===== config.mk =====
export PLATFORM = ihp-sg13g2
export DESIGN_NAME = pipe_hazard_ctrl
export DESIGN_NICKNAME = d
export VERILOG_FILES = /design/src/rtl/pipe_ctrl_pkg.sv /design/src/rtl/lu_detect.sv /design/src/rtl/pipe_hazard_ctrl.sv
export SDC_FILE = /design/constraint.sdc
export NUM_CORES = 1
export LEC_CHECK = 0
export ABC_AREA = 1
export ABC_CLOCK_PERIOD_IN_PS = 2500
export BUFFER_PORTS_ARGS = -buffer_cell sg13g2_buf_2
export CORE_AREA = 22 22 85 88
export CTS_CLUSTER_DIAMETER = 100
export DETAILED_ROUTE_END_ITERATION = 10
export DIE_AREA = 0 0 107 110
export GPL_ROUTABILITY_DRIVEN = 0
export HOLD_SLACK_MARGIN = 0.1
export PLACE_DENSITY = 0.9
export SYNTH_ARGS = -nofsm -noshare
export SYNTH_HDL_FRONTEND = slang
export SYNTH_SLANG_ARGS = --single-unit

===== constraint.sdc =====
create_clock -name clk -period 2.5 [get_ports clk]
set_clock_uncertainty 0.1 [all_clocks]
set_input_delay 0.75 -clock clk [delete_from_list [all_inputs] [get_ports clk]]
set_output_delay 0.75 -clock clk [all_outputs]
set_load 0.005 [all_outputs]

===== src/rtl/pipe_ctrl_pkg.sv =====
`default_nettype none
// ============================================================================
// Module   : pipe_ctrl_pkg
// Purpose  : Shared encodings for the pipeline hazard controller and forwarding.
// Revision : 1.0 - initial release
// ============================================================================
package pipe_ctrl_pkg;

    localparam int REG_ADDR_W = 5;
    localparam logic [REG_ADDR_W-1:0] REG_X0 = '0;

    typedef enum logic [1:0] {
        RUN      = 2'd0,
        DIV_BUSY = 2'd1,
        DIV_DONE = 2'd2
    } state_t;

endpackage
`default_nettype wire


===== src/rtl/lu_detect.sv =====
`default_nettype none
// ============================================================================
// Module   : lu_detect
// Purpose  : Combinational load-use comparator between the EXE and ID stages.
// Revision : 1.0 - initial release
// ============================================================================
module lu_detect
    import pipe_ctrl_pkg::*;
(
    input  logic [REG_ADDR_W-1:0] exe_rd,
    input  logic                  exe_wr_en,
    input  logic                  exe_is_load,
    input  logic [REG_ADDR_W-1:0] id_rsA_addr,
    input  logic [REG_ADDR_W-1:0] id_rsB_addr,
    input  logic                  id_uses_rsA,
    input  logic                  id_uses_rsB,
    output logic                  lu
);

    logic match_a;
    logic match_b;

    assign match_a = id_uses_rsA && (id_rsA_addr == exe_rd);
    assign match_b = id_uses_rsB && (id_rsB_addr == exe_rd);

    // x0 is hardwired to zero, so a load targeting it never creates a dependency
    assign lu = exe_is_load && exe_wr_en && (exe_rd != REG_X0) && (match_a || match_b);

endmodule
`default_nettype wire


===== src/rtl/pipe_hazard_ctrl.sv =====
`default_nettype none
// ============================================================================
// Module   : pipe_hazard_ctrl
// Purpose  : Stall/flush sequencer for the 5-stage pipeline; optional stall
//            counter enabled by defining PIPE_PERF_CNT_EN.
// Revision : 1.0 - initial release
// ============================================================================
module pipe_hazard_ctrl
    import pipe_ctrl_pkg::*;
#(
    parameter int DIV_CYCLES = 32,
    parameter int CNT_W      = 8
) (
    input  logic                  clk,
    input  logic                  rst,
    input  logic [REG_ADDR_W-1:0] id_rsA_addr,
    input  logic [REG_ADDR_W-1:0] id_rsB_addr,
    input  logic                  id_uses_rsA,
    input  logic                  id_uses_rsB,
    input  logic                  id_jump,
    input  logic [REG_ADDR_W-1:0] exe_rd,
    input  logic                  exe_wr_en,
    input  logic                  exe_is_load,
    input  logic                  exe_is_div,
    input  logic                  exe_br_taken,
    output logic                  pc_en,
    output logic                  if_id_en,
    output logic                  if_id_flush,
    output logic                  id_exe_en,
    output logic                  id_exe_flush,
    output logic                  exe_mem_en,
    output logic                  exe_mem_flush,
    output logic                  mem_wb_en,
    output logic                  div_start,
    output logic                  div_busy,
    output logic [31:0]           stall_cycles
);

    localparam logic [CNT_W-1:0] CNT_LOAD = CNT_W'(DIV_CYCLES - 2);

    state_t           state;
    state_t           state_nxt;
    logic [CNT_W-1:0] cnt;
    logic [CNT_W-1:0] cnt_nxt;
    logic             lu;
    logic             stall;
    logic             hazard_en;

    lu_detect u_lu_detect (
        .exe_rd      (exe_rd),
        .exe_wr_en   (exe_wr_en),
        .exe_is_load (exe_is_load),
        .id_rsA_addr (id_rsA_addr),
        .id_rsB_addr (id_rsB_addr),
        .id_uses_rsA (id_uses_rsA),
        .id_uses_rsB (id_uses_rsB),
        .lu          (lu)
    );

    always_ff @(posedge clk) begin
        if (rst) begin
            state <= RUN;
            cnt   <= '0;
        end else begin
            state <= state_nxt;
            cnt   <= cnt_nxt;
        end
    end

    always_comb begin
        state_nxt = state;
        cnt_nxt   = cnt;
        stall     = 1'b0;
        hazard_en = 1'b0;
        div_start = 1'b0;
        div_busy  = 1'b0;
        case (state)
            RUN: begin
                // A divide on the wrong path of a taken branch must not start
                if (exe_is_div && !exe_br_taken) begin
                    div_start = 1'b1;
                    div_busy  = 1'b1;
                    stall     = 1'b1;
                    cnt_nxt   = CNT_LOAD;
                    state_nxt = DIV_BUSY;
                end else begin
                    hazard_en = 1'b1;
                end
            end
            DIV_BUSY: begin
                stall    = 1'b1;
                div_busy = 1'b1;
                if (cnt != '0) begin
                    cnt_nxt = cnt - CNT_W'(1);
                end else begin
                    state_nxt = DIV_DONE;
                end
            end
            DIV_DONE: begin
                // exe_is_div is deliberately ignored: the divide is still in EXE
                hazard_en = 1'b1;
                state_nxt = RUN;
            end
            default: begin
                state_nxt = RUN;
            end
        endcase

        pc_en         = 1'b1;
        if_id_en      = 1'b1;
        if_id_flush   = 1'b0;
        id_exe_en     = 1'b1;
        id_exe_flush  = 1'b0;
        exe_mem_en    = 1'b1;
        exe_mem_flush = 1'b0;
        mem_wb_en     = 1'b1;

        if (stall) begin
            pc_en         = 1'b0;
            if_id_en      = 1'b0;
            id_exe_en     = 1'b0;
            exe_mem_flush = 1'b1;
        end else if (hazard_en) begin
            if (exe_br_taken) begin
                if_id_flush  = 1'b1;
                id_exe_flush = 1'b1;
            end else if (lu) begin
                pc_en        = 1'b0;
                if_id_en     = 1'b0;
                id_exe_flush = 1'b1;
            end else if (id_jump) begin
                if_id_flush = 1'b1;
            end
        end

        if (rst) begin
            pc_en         = 1'b0;
            if_id_en      = 1'b0;
            if_id_flush   = 1'b0;
            id_exe_en     = 1'b0;
            id_exe_flush  = 1'b0;
            exe_mem_en    = 1'b0;
            exe_mem_flush = 1'b0;
            mem_wb_en     = 1'b0;
            div_start     = 1'b0;
            div_busy      = 1'b0;
        end
    end

`ifdef PIPE_PERF_CNT_EN
    logic [31:0] perf_cnt;

    always_ff @(posedge clk) begin
        if (rst) begin
            perf_cnt <= '0;
        end else if (!pc_en && (perf_cnt != 32'hFFFF_FFFF)) begin
            perf_cnt <= perf_cnt + 32'd1;
        end
    end

    assign stall_cycles = rst ? 32'd0 : perf_cnt;
`else
    assign stall_cycles = 32'd0;
`endif

endmodule
`default_nettype wire


===== ihp-sg13g2_excerpts/config.mk =====
# Some lines of ihp-sg13g2/config.mk
# A value set with ?= is a default, which the design's own settings replace.
export DONT_USE_CELLS += \
sg13g2_lgcp_1 \
sg13g2_sighold \
sg13g2_slgcp_1 \
sg13g2_dfrbp_2
export MIN_ROUTING_LAYER    ?= Metal2
export MAX_ROUTING_LAYER    ?= Metal5

===== ihp-sg13g2_excerpts/tech.lef =====
# Some lines of ihp-sg13g2/lef/sg13g2_tech.lef
LAYER Metal2
  TYPE ROUTING ;
  DIRECTION VERTICAL ;
  PITCH 0.48 ;
  WIDTH 0.20 ;
END Metal2
LAYER Metal3
  TYPE ROUTING ;
  DIRECTION HORIZONTAL ;
  PITCH 0.42 ;
  WIDTH 0.20 ;
END Metal3
LAYER Metal4
  TYPE ROUTING ;
  DIRECTION VERTICAL ;
  PITCH 0.48 ;
  WIDTH 0.20 ;
END Metal4
LAYER Metal5
  TYPE ROUTING ;
  DIRECTION HORIZONTAL ;
  PITCH 0.42 ;
  WIDTH 0.20 ;
END Metal5
# Some lines of ihp-sg13g2/lef/sg13g2_stdcell.lef
SITE CoreSite
  CLASS CORE ;
  SIZE 0.48 BY 3.78 ;
END CoreSite

===== ihp-sg13g2_excerpts/setRC.tcl =====
# Some lines of ihp-sg13g2/setRC.tcl
# kohm/um and pF/um, for estimates until the routed wires are extracted.
set_layer_rc -layer Metal2 -resistance 2.53519E-03 -capacitance 1.69121E-04
set_layer_rc -layer Metal3 -resistance 1.54329E-03 -capacitance 1.82832E-04
set_layer_rc -layer Metal4 -resistance 6.31424E-04 -capacitance 1.66454E-04
set_layer_rc -layer Metal5 -resistance 6.84051E-04 -capacitance 8.57431E-05
set_wire_rc -signal -resistance 2.07259E-03 -capacitance 1.73072E-04
set_wire_rc -clock -resistance 2.48603E-03 -capacitance 1.44812E-04

===== ihp-sg13g2_excerpts/cells.lib =====
/* An excerpt, not the whole library; the values are those that the flow read. Cells: for some kinds
   of gate, the type with the most total area after synthesis (run 1). Some cells of the worst setup
   path after layout (run 1) are included. Delay tables are given for some arcs of that path. The
   other tables are samples, cut to their first index points. Everything else is left out. */
/* ihp-sg13g2/lib/sg13g2_stdcell_typ_1p20V_25C.lib */
library (sg13g2_stdcell_typ_1p20V_25C) {
  delay_model : table_lookup;
  capacitive_load_unit (1,pf);
  leakage_power_unit : "1pW";
  time_unit : "1ns";
  voltage_unit : "1V";
  nom_temperature : 25;
  nom_voltage : 1.2;
  operating_conditions (sg13g2_stdcell_typ_1p20V_25C) {
    process : 1;
    temperature : 25;
    voltage : 1.2;
  }
  power_lut_template (POWER_7x7ds1) {
    variable_1 : input_transition_time;
    variable_2 : total_output_net_capacitance;
  }
  lu_table_template (TIMING_DELAY_7x7ds1) {
    variable_1 : input_net_transition;
    variable_2 : total_output_net_capacitance;
  }
  power_lut_template (passive_POWER_7x1ds1) {
    variable_1 : input_transition_time;
  }
  cell (sg13g2_buf_1) {
    area : 7.2576;
    cell_leakage_power : 110.317;
    pin (X) {
      direction : "output";
      function : "A";
      internal_power () {
        related_pin : "A";
        rise_power (POWER_7x7ds1) {
          index_1 ("0.0186, 0.0966");
          index_2 ("0.001, 0.0234, 0.039");
          values ( \
            "0.00571442, 0.00612442, 0.00611389", \
            "0.00544305, 0.00577911, 0.00585591" \
          );
        }
      }
    }
    pin (A) {
      direction : "input";
      capacitance : 0.00226339;
    }
  }
  cell (sg13g2_dfrbpq_1) {
    area : 48.9888;
    cell_leakage_power : 510.516;
    pin (Q) {
      direction : "output";
      function : "IQ";
    }
    pin (CLK) {
      direction : "input";
      capacitance : 0.00276968;
      internal_power () {
        rise_power (passive_POWER_7x1ds1) {
          index_1 ("0.0186, 0.0966");
          values ( \
            "0.0110468, 0.0106605" \
          );
        }
      }
    }
    pin (D) {
      direction : "input";
      capacitance : 0.00141962;
    }
    pin (RESET_B) {
      direction : "input";
      capacitance : 0.00508666;
    }
    ff (IQ,IQN) {
      clear : "RESET_B'";
      clocked_on : "CLK";
      next_state : "D";
    }
  }
  cell (sg13g2_inv_1) {
    area : 5.4432;
    cell_leakage_power : 63.0032;
    pin (Y) {
      direction : "output";
      function : "!(A)";
      timing () {
        related_pin : "A";
        timing_sense : negative_unate;
        timing_type : combinational;
        cell_fall (TIMING_DELAY_7x7ds1) {
          index_1 ("0.0186, 0.0966, 0.174, 0.3294, 0.6408, 1.263, 2.5074");
          index_2 ("0.001, 0.0234, 0.039, 0.0648, 0.108, 0.18, 0.3");
          values ( \
            "0.0198838, 0.0721482, 0.106608, 0.163526, 0.258838, 0.417664, 0.68239", \
            "0.0396842, 0.11785, 0.155482, 0.21366, 0.309006, 0.467732, 0.732414", \
            "0.0504068, 0.151895, 0.196172, 0.259858, 0.357974, 0.517016, 0.781368", \
            "0.0639681, 0.20284, 0.259958, 0.33725, 0.447722, 0.613551, 0.87889", \
            "0.0825663, 0.278092, 0.355484, 0.457674, 0.59548, 0.788178, 1.07181", \
            "0.10692, 0.382434, 0.493138, 0.633677, 0.820791, 1.06594, 1.40599", \
            "0.138582, 0.518518, 0.678865, 0.883179, 1.1421, 1.4823, 1.92415" \
          );
        }
      }
    }
    pin (A) {
      direction : "input";
      capacitance : 0.00286745;
    }
  }
  cell (sg13g2_nand2_1) {
    area : 7.2576;
    cell_leakage_power : 81.2456;
    pin (Y) {
      direction : "output";
      function : "!(A*B)";
      timing () {
        related_pin : "A";
        timing_sense : negative_unate;
        timing_type : combinational;
        cell_rise (TIMING_DELAY_7x7ds1) {
          index_1 ("0.0186, 0.0966, 0.174, 0.3294, 0.6408, 1.263, 2.5074");
          index_2 ("0.001, 0.0234, 0.039, 0.0648, 0.108, 0.18, 0.3");
          values ( \
            "0.022718, 0.0868603, 0.130096, 0.20142, 0.320847, 0.520133, 0.85146", \
            "0.0437056, 0.129513, 0.174291, 0.246105, 0.365471, 0.565524, 0.89649", \
            "0.0541793, 0.163308, 0.213434, 0.287968, 0.407899, 0.606988, 0.938816", \
            "0.0673349, 0.215685, 0.278617, 0.36541, 0.493274, 0.695091, 1.0268", \
            "0.0822709, 0.29173, 0.37664, 0.49014, 0.644312, 0.865312, 1.20561", \
            "0.0964593, 0.388683, 0.511224, 0.665425, 0.871485, 1.1448, 1.53076", \
            "0.10454, 0.507495, 0.681373, 0.905076, 1.19194, 1.56387, 2.05647" \
          );
        }
      }
    }
    pin (A) {
      direction : "input";
      capacitance : 0.00288593;
    }
    pin (B) {
      direction : "input";
      capacitance : 0.00297812;
    }
  }
}

# ---- The excerpt's cells in the synthesized netlist (run 1)
# cell_type n total_area_um2
set synth_cells_by_type {}
lappend synth_cells_by_type {dfrbpq_1 10 489.9}
lappend synth_cells_by_type {buf_1 36 261.3}
lappend synth_cells_by_type {nand2_1 29 210.5}
lappend synth_cells_by_type {inv_1 16 87.1}
lappend synth_cells_by_type {{other types (18)} 71 694.9}
lappend synth_cells_by_type {total 162 1743.6}

# ---- Slew, load and delay along the final worst setup path (run 1)
# With extracted wires. A load is pins plus wire; the timer also models wire resistance, so a delay can differ from the table's value at that load.
dict set report layout_path_start {
  kind {input to output}
  input_arrival_ns 0.7500
}
# cell_type pins edge_in_out input_wire_delay_ns in_slew_ns fanout load_pF cell_delay_ns
set layout_arcs {}
lappend layout_arcs {buf_2 A->X rise->rise 0.0000 0.0001 3 0.0125 0.0646}
lappend layout_arcs {inv_1 A->Y rise->fall 0.0001 0.0352 3 0.0099 0.0471}
lappend layout_arcs {nand2_1 A->Y fall->rise 0.0000 0.0386 1 0.0038 0.0370}
lappend layout_arcs {nand2_1 A->Y rise->fall 0.0000 0.0291 1 0.0038 0.0453}
lappend layout_arcs {nor3_1 A->Y fall->rise 0.0000 0.0349 1 0.0046 0.1145}
lappend layout_arcs {nand2_1 A->Y rise->fall 0.0000 0.0982 1 0.0039 0.0678}
lappend layout_arcs {nand2_1 B->Y fall->rise 0.0000 0.0478 1 0.0040 0.0455}
lappend layout_arcs {nand2_1 A->Y rise->fall 0.0000 0.0367 3 0.0120 0.0835}
lappend layout_arcs {nor2_1 B->Y fall->rise 0.0001 0.0802 1 0.0033 0.0683}
lappend layout_arcs {nor2_1 B->Y rise->fall 0.0000 0.0568 2 0.0074 0.0507}
lappend layout_arcs {buf_2 A->X fall->fall 0.0001 0.0421 1 0.0122 0.0871}
dict set report layout_capture {
  t_arrival_ns 1.4621
  required_ns 1.6500
  slack_ns 0.1879
}

==> impl_metrics.toml, run 1 <==
[run_status]
outcome = "complete, no violations"

[setup_path]
critPathKind = "input port to output pin"
cp_slowest_cell = "nor3_1"
crit_path_frequent_cell = "nand2_1"
path_max_fanout = 3
worstPathRequired_ps = 1650
startpoint_type = "input port"
cpPeakStageDelay_ps = 110
cp.arrival_ps = 1460
critPathCaptureType = "output pin"
critical_path.cell_chain = "buf_2 > inv_1 > nand2_1 > nand2_1 > nor3_1 > nand2_1 > nand2_1 > nand2_1 > nor2_1 > nor2_1 > buf_2"

[timing]
setup_ws_ps = 188
maxSlewViolCount = 0
drv_fanout = 0
tightestPinTransition_ps = 179
slew_headroom_pct = 92.9
fmax_mhz = 433
period_share_pct = 92.5
finalSetupTns_ps = 0
setup_viol = 0
whs_ps = 222
rsz0062_at_grt = "false"
hold_viol_final = 0
period_needed_ps = 2310

[detailed_routing]
drtIter0Drc = 43
ant_nets = 0
drc = 0
num_vias = 933
via_per_inst = 4.53
drt_first_pass_iters = 4
wire_per_inst_um = 19.7
wl_mm = 4.06

[synthesis]
ys_seq_elements = 10
yosys_warnings = 1
syn_avg_cell_area_um2 = 10.8
syn_inst = 162
synth_seq_area_share_pct = 28.1
synth_area_leader_cell = "dfrbpq_1"
yosysTopAreaCellShare_pct = 28.1
ys_types = 22
synthTopCellsByArea = "dfrbpq_1, buf_1, nand2_1"
synth_area_mm2 = 0.00174

[floorplan]
die_h_um = 110
dieWidth_um = 107
coreArea_mm2 = 0.00404
start_util_pct = 43.2
well_tap_count = 0
die_area_mm2 = 0.0118
io_pins = 66
num_rows = 17

[final_layout]
fin_util_pct = 52.7
synthToLayoutAreaGrowth_pct = 22.1
layout_common_cells = "buf_2, tielo, nand2_1, nand3_1, inv_1"
drive_above_1_share_pct = 23.3
fin_nets = 232
regArea_um2 = 490
fin_cells = 206
multi_input_area_um2 = 876
final_common_cell = "buf_2"
nFillCells = 255
antenna_cells = 0

[cts]
clock_path_buffers = 2
tritoncts = "built"
h-tree-depth = 1
root_buffer = "buf_2"
clock_latency_ps = 170
cts_setup_buffers = 0
postCtsHoldBufs = 0
numCtsBuffers = 3
cts_resized = 0
cts.sinks = 10
clkSlewWorstSetupHoldPaths_ps = 60

[global_routing]
grt_antenna_before_repair = 0
grt_start_max_net_pins = 9
grt_first_pass_wirelength_mm = 5.82
overflow = 0
grt.total_usage_pct = 4.67
grt_pass1_vias = 861

[min_path]
hp-class = "flip-flop to flip-flop"

[power]
vdd_ir_drop_max_uv = 1950
seq_power_share_pct = 56.0
internal-power_uw = 326
switchingPower_uw = 125
p_clk_share_pct = 13.3
combPwrFrac_pct = 30.7
netSwitchingFraction_pct = 27.7
powerDensity_mw_per_mm2 = 212
total_leakage_power_uw = 0.125

[placed_design]
post-place-ws_ps = 198
post-place-cells = 203
port_buffers = 33
hpwl_mm = 3.60

[run]
cap_viol_max_count = 0
## power by group through the flow
| stage | Sequential, uW | Combinational (uW) | Clock (uW) |
|---|---|---|---|
| after floorplan | 254 | 105 | 0 |
| after global placement | 256 | 131 | 0 |
| after detailed placement | 256 | 135 | 0 |
| after CTS | 252 | 136 | 62.3 |
| after global routing | 253 | 156 | 65.4 |
| final | 252 | 138 | 60.1 |
## cells by family after synthesis
| kind of cell | share of synthesized area [%] |
|---|---|
| flip-flops | 28.1 |
| AND/OR/NAND/NOR | 40.3 |
| AO/OA/AOI/OAI | 4.16 |
| XOR/XNOR | 5.83 |
| other | 0.832 |
| buffers and inverters | 20.8 |
## critical path, delay by kind of cell
family	cells	cell delay, ps
simple gates	8	520
buf+inv	3	200
## cell type report
type	count	share of cell area (%)
inverter	18	4.77
tie	42	14.3
sequential	10	23.0
timing repair buffer	37	15.4
clock buffer	3	1.28
multi-input combinational	96	41.2
## final timing paths
check,from,endpoint,slack (ps),cells after the start
setup / recovery,exe_rd[3],pc_en,190,11
hold / removal,cnt[3]$_SDFFE_PP0P_,cnt[3]$_SDFFE_PP0P_,220,2
setup reg to reg,cnt[0]$_SDFFE_PP0P_,cnt[1]$_SDFFE_PP0P_,1090,8
hold reg to reg,cnt[3]$_SDFFE_PP0P_,cnt[3]$_SDFFE_PP0P_,220,2
## synth_stat cells
library cell  number
buf_1             36
nand2_1           29
nand3_1           17
inv_1             16
nor2_1            11
dfrbpq_1          10
a21oi_1            6
nor3_1             6
xor2_1             5
nand4_1            4
nor2_2             3
nor2b_1            3
nor2b_2            3
inv_2              2
nand2_2            2
o21ai_1            2
xnor2_1            2
nand3b_1           1
nor3_2             1
or2_2              1
tiehi              1
tielo              1
## flip-flops by register name (all words and copies together), names as in the netlist
signal	cells
cnt	8
state	2
## stage by stage
stage / power (uW) / cell area, um2
floorplan: 359 / 2030
CTS: 450 / 2130
global route: 475 / 2130
detailed placement: 391 / 2100
finish: 450 / 2130
global placement: 387 / 2100
## per-layer routing
metal   GRT usage [%]  wire length, um
Metal5              0                0
Metal2           13.3             2290
Metal4              0              153
Metal3           6.18             1620
Power figures use the tool's default switching activity.
==> run 2, diff against run 1 <==
--- a/config.mk
+++ b/config.mk
@@ -8,13 +8,13 @@
 export ABC_AREA = 1
 export ABC_CLOCK_PERIOD_IN_PS = 2500
 export BUFFER_PORTS_ARGS = -buffer_cell sg13g2_buf_2
-export CORE_AREA = 22 22 85 88
+export CORE_ASPECT_RATIO = 0.9
+export CORE_MARGIN = 22
+export CORE_UTILIZATION = 30
 export CTS_CLUSTER_DIAMETER = 100
 export DETAILED_ROUTE_END_ITERATION = 10
-export DIE_AREA = 0 0 107 110
 export GPL_ROUTABILITY_DRIVEN = 0
-export HOLD_SLACK_MARGIN = 0.1
-export PLACE_DENSITY = 0.9
+export PLACE_DENSITY = 0.67
 export SYNTH_ARGS = -nofsm -noshare
 export SYNTH_HDL_FRONTEND = slang
 export SYNTH_SLANG_ARGS = --single-unit
==> run 2 against run 1 <==
  * Clock power rose by 31%
  * Sequential cell count did not move
  * Global-route usage fell by 0.73 points
  * Combinational power is essentially flat
  * Largest cell class unchanged
==> impl_metrics.toml, run 2 (synthesis results as in run 1) <==
[run_status]
outcome = "complete, no violations"

[min_path]
min_from = "cnt[2]$_SDFFE_PP0P_"
holdPathEnd = "cnt[2]$_SDFFE_PP0P_"
whs_path_depth = 2
hp-class = "flip-flop to flip-flop"

[final_layout]
synthToLayoutAreaGrowth_pct = 23.4
drive_above_1_share_pct = 23.8
largest_register_ff_count = 8
multi_input_area_um2 = 884
fin_nets = 232
nFillCells = 387
regArea_um2 = 490
reg_top3 = "cnt: 8 flops, state: 2 flops"
antenna_cells = 0
layout_common_cells = "buf_2, tielo, nand2_1, nand3_1, inv_1"
final_common_cell = "buf_2"
regMostFlops = "cnt"
fin_cells = 206

[setup_path]
startpoint_type = "input port"
crit_start = "exe_rd[3]"
worstRegToRegCells = 8
critPathKind = "input port to output pin"
reg2reg_setup_slack_ps = 1100
worstPathRequired_ps = 1650
critPathCaptureType = "output pin"
r2r_end = "cnt[4]$_SDFFE_PP0P_"
path_max_fanout = 3
r2r-start = "cnt[0]$_SDFFE_PP0P_"
cp.arrival_ps = 1440

[power]
powerDensity_mw_per_mm2 = 218
p_clk_share_pct = 16.8
seq_power_share_pct = 54.0
vdd_ir_drop_max_uv = 1690
total_leakage_power_uw = 0.207
switchingPower_uw = 122
combPwrFrac_pct = 29.2
internal-power_uw = 347
netSwitchingFraction_pct = 26.0

[cts]
tritoncts = "built"
clock_latency_ps = 170
h-tree-depth = 1
numCtsBuffers = 3
root_buffer = "buf_4"
clkSlewWorstSetupHoldPaths_ps = 40
clock_path_buffers = 2
cts_setup_buffers = 0
cts.sinks = 10

[timing]
period_share_pct = 91.5
maxSlewViolCount = 0
drv_fanout = 0
rsz0062_at_grt = "false"
whs_ps = 219
setup_ws_ps = 212
fmax_mhz = 437
hold_viol_final = 0
slew_headroom_pct = 92.7
tightestPinTransition_ps = 183
finalSetupTns_ps = 0
period_needed_ps = 2290
setup_viol = 0

[detailed_routing]
via_per_inst = 4.41
drc = 0
drt_first_pass_iters = 4
ant_nets = 0
num_vias = 908
wire_per_inst_um = 20.0
wl_mm = 4.11
drtIter0Drc = 62

[floorplan]
well_tap_count = 0
num_rows = 18
die_area_mm2 = 0.0145
dieWidth_um = 124
coreArea_mm2 = 0.00545
io_pins = 66
start_util_pct = 32.0
die_h_um = 116

[run]
cap_viol_max_count = 0

[global_routing]
overflow = 0
grt_pass1_vias = 919
grt_start_max_net_pins = 9
grt_first_pass_wirelength_mm = 6.26
grt.total_usage_pct = 3.94
grt_antenna_before_repair = 0

[placed_design]
post-place-ws_ps = 180
post-place-cells = 203
hpwl_mm = 3.57
port_buffers = 33
## run 2: changes by cell type in the layout (fill, tap and decap cells not counted)
cell,previous run,this run
nor3_2,1,2
nor3_1,6,5
buf_4,0,3
buf_2,36,33
## run 2: per-stage QoR
step / utilization, % / power, uW / area, um2
finish: 39.5 / 469 / 2150
global route: 39.5 / 501 / 2150
CTS: 39.3 / 471 / 2140
detailed placement: 38.5 / 390 / 2100
global placement: 38.5 / 390 / 2100
floorplan: - / 359 / 2030
## run 2: timing repair
item,4_1_cts,5_1_grt
setup endpoints to repair,0,2
hold buffers,0,0
resized for setup,0,1
## run 2: worst max-delay path, cell delays in order
cell and delay [ps]:
buf_2 60, inv_1 50, nand2_1 40, nand2_1 60
nor3_2 100, nand2_1 70, nand2_1 40, nand2_1 80
nor2_1 70, nor2_1 50, buf_2 80
## run 2: cell type report
class                           count  share of cell area (%)
Multi-Input combinational cell     96                    41.1
Sequential cell                    10                    22.8
Timing Repair Buffer               37                    15.3
Tie cell                           42                    14.2
Inverter                           18                    4.72
Clock buffer                        3                    2.02
## run 2: how the worst max path moves through the flow
| stage | endpoint | slack (ps) | depth (start not counted) |
|---|---|---|---|
| floorplan | pc_en | 350 | 10 |
| global placement | pc_en | 190 | 11 |
| detailed placement | if_id_en | 180 | 11 |
| CTS | if_id_en | 180 | 11 |
| global route | pc_en | 40 | 11 |
| finish | if_id_en | 210 | 11 |
## run 2: power groups by stage
| stage | registers [uW] | logic, uW | clock network, uW |
|---|---|---|---|
| 6_report | 254 | 137 | 78.9 |
| 5_1_grt | 255 | 157 | 89.4 |
| 4_1_cts | 254 | 135 | 82.3 |
| 3_5_place_dp | 256 | 134 | 0 |
| 3_3_place_gp | 256 | 134 | 0 |
| 2_1_floorplan | 254 | 105 | 0 |
## run 2: per-layer routing
metal | routed length [um] | global-route usage (%) | vias to the layer above
Metal4 | 52 | 0 | 0
Metal1 | - | - | 530
Metal2 | 2570 | 11.2 | 370
Metal5 | 0 | 0 | -
Metal3 | 1490 | 5.34 | 8
==> run 3, diff against run 2 <==
--- a/config.mk
+++ b/config.mk
@@ -10,11 +10,11 @@
 export BUFFER_PORTS_ARGS = -buffer_cell sg13g2_buf_2
 export CORE_ASPECT_RATIO = 0.9
 export CORE_MARGIN = 22
-export CORE_UTILIZATION = 30
+export CORE_UTILIZATION = 39
 export CTS_CLUSTER_DIAMETER = 100
 export DETAILED_ROUTE_END_ITERATION = 10
 export GPL_ROUTABILITY_DRIVEN = 0
-export PLACE_DENSITY = 0.67
+export PLACE_DENSITY = 0.81
 export SYNTH_ARGS = -nofsm -noshare
 export SYNTH_HDL_FRONTEND = slang
 export SYNTH_SLANG_ARGS = --single-unit
==> run 3 against run 2 <==
  * Count of clock-buffer cells in the layout stayed put
  * Maximum frequency down 0.97%
  * Wire length shrank 1.1%
  * Die area down 15%
  * Setup slack worse by 22 ps
  * Critical path type unchanged
  * Critical endpoint is now pc_en
==> impl_metrics.toml, run 3 (synthesis results as in run 1) <==
[power]
total_leakage_power_uw = 0.134
vdd_ir_drop_max_uv = 1720
powerDensity_mw_per_mm2 = 219
total_power_uw = 469

[timing]
rsz0062_at_grt = "false"
setup_ws_ps = 189
period_share_pct = 92.4
finalSetupTns_ps = 0
tightestPinTransition_ps = 186
maxSlewViolCount = 0
drv_fanout = 0
setup_viol = 0
slew_headroom_pct = 92.6
period_needed_ps = 2310
fmax_mhz = 433
hold_viol_final = 0

[min_path]
hp-class = "flip-flop to flip-flop"

[placed_design]
port_buffers = 33
hpwl_mm = 3.54
post-place-cells = 203
post-place-ws_ps = 193

[cts]
cts_setup_buffers = 0
postCtsHoldBufs = 0
root_buffer = "buf_4"
clock_path_buffers = 2
numCtsBuffers = 3
tritoncts = "built"
clkSlewWorstSetupHoldPaths_ps = 40
h-tree-depth = 1
cts.sinks = 10
clock_latency_ps = 170
cts_resized = 0

[floorplan]
start_util_pct = 41.1
well_tap_count = 0
io_pins = 66
dieWidth_um = 114
die_h_um = 107
coreArea_mm2 = 0.00424
num_rows = 16
die_area_mm2 = 0.0123

[detailed_routing]
drt_first_pass_iters = 4
wl_mm = 4.07
via_per_inst = 4.63
drc = 0
num_vias = 953
ant_nets = 0
drtIter0Drc = 52
wire_per_inst_um = 19.7

[setup_path]
worstPathRequired_ps = 1650
cp_top_family = "simple AND/OR/NAND/NOR gates"
critPathCaptureType = "output pin"
critical_path.cell_chain = "buf_2 > inv_1 > nor2_1 > nor3_1 > nand3_1 > nand2_1 > nand2_1 > nor2_1 > nor2_1 > buf_2"
cp_slowest_cell = "nor3_1"
startpoint_type = "input port"
critical_path_buf_inv_count = 3
path_max_fanout = 3
critPathKind = "input port to output pin"
cpPeakStageDelay_ps = 110
crit_path_frequent_cell = "nor2_1"
cp.arrival_ps = 1460

[final_layout]
synthToLayoutAreaGrowth_pct = 23.0
fin_nets = 232
layout_common_cells = "buf_2, tielo, nand2_1, nand3_1, inv_1"
largest_register_ff_count = 8
fin_cells = 206
drive_above_1_share_pct = 23.3
reg_top3 = "cnt: 8 flops, state: 2 flops"
final_common_cell = "buf_2"
antenna_cells = 0
regMostFlops = "cnt"

[run]
cap_viol_max_count = 0

[global_routing]
overflow = 0
grt_antenna_before_repair = 0
grt_pass1_vias = 908
grt_start_max_net_pins = 9
grt_first_pass_wirelength_mm = 6.08
grt.total_usage_pct = 4.70

[run_status]
outcome = "complete, no violations"
==> run 3: per-stage QoR <==
stage | hold slack (ps) | area [um2] | utilization (%)
after floorplan | 189 | 2030 | -
after global placement | 208 | 2100 | 49.6
after detailed placement | 208 | 2100 | 49.6
after CTS | 220 | 2140 | 50.6
after global routing | 248 | 2140 | 50.6
final | 219 | 2140 | 50.6
==> run 3: final cells by class <==
cell class	instances	area [um2]
multi-input combinational	96	876
timing repair buffer	37	328
sequential	10	490
clock buffer	3	43.5
tie	42	305
fill	281	2090
inverter	18	102
==> run 3: worst reg2reg max path, stage by stage (launching register included) <==
cell	delay (ps)
dfrbpq_1	200
nor2_2	80
nand3_1	170
nor3_2	150
nand3_1	180
nand2_2	70
buf_1	160
nand4_1	120
nand2_1	60
==> run 3: worst paths after layout <==
kind	startpoint	end	slack, ps	depth (start not counted)
worst max-delay path	exe_rd[3]	pc_en	190	10
worst min-delay path	cnt[3]$_SDFFE_PP0P_	cnt[3]$_SDFFE_PP0P_	220	2
worst max register to register	cnt[0]$_SDFFE_PP0P_	cnt[4]$_SDFFE_PP0P_	1090	8
worst min register to register	cnt[3]$_SDFFE_PP0P_	cnt[3]$_SDFFE_PP0P_	220	2
==> run 3: power by group <==
| part | internal (uW) | switching [uW] |
|---|---|---|
| combinational | 59.0 | 79.5 |
| sequential | 244 | 9.82 |
| clock | 43.9 | 32.6 |
==> run 3: metal layers <==
| metal | routed length (um) | global-route usage (%) |
|---|---|---|
| Metal4 | 124 | 0 |
| Metal5 | 0 | 0 |
| Metal2 | 2510 | 14.2 |
| Metal3 | 1430 | 5.79 |
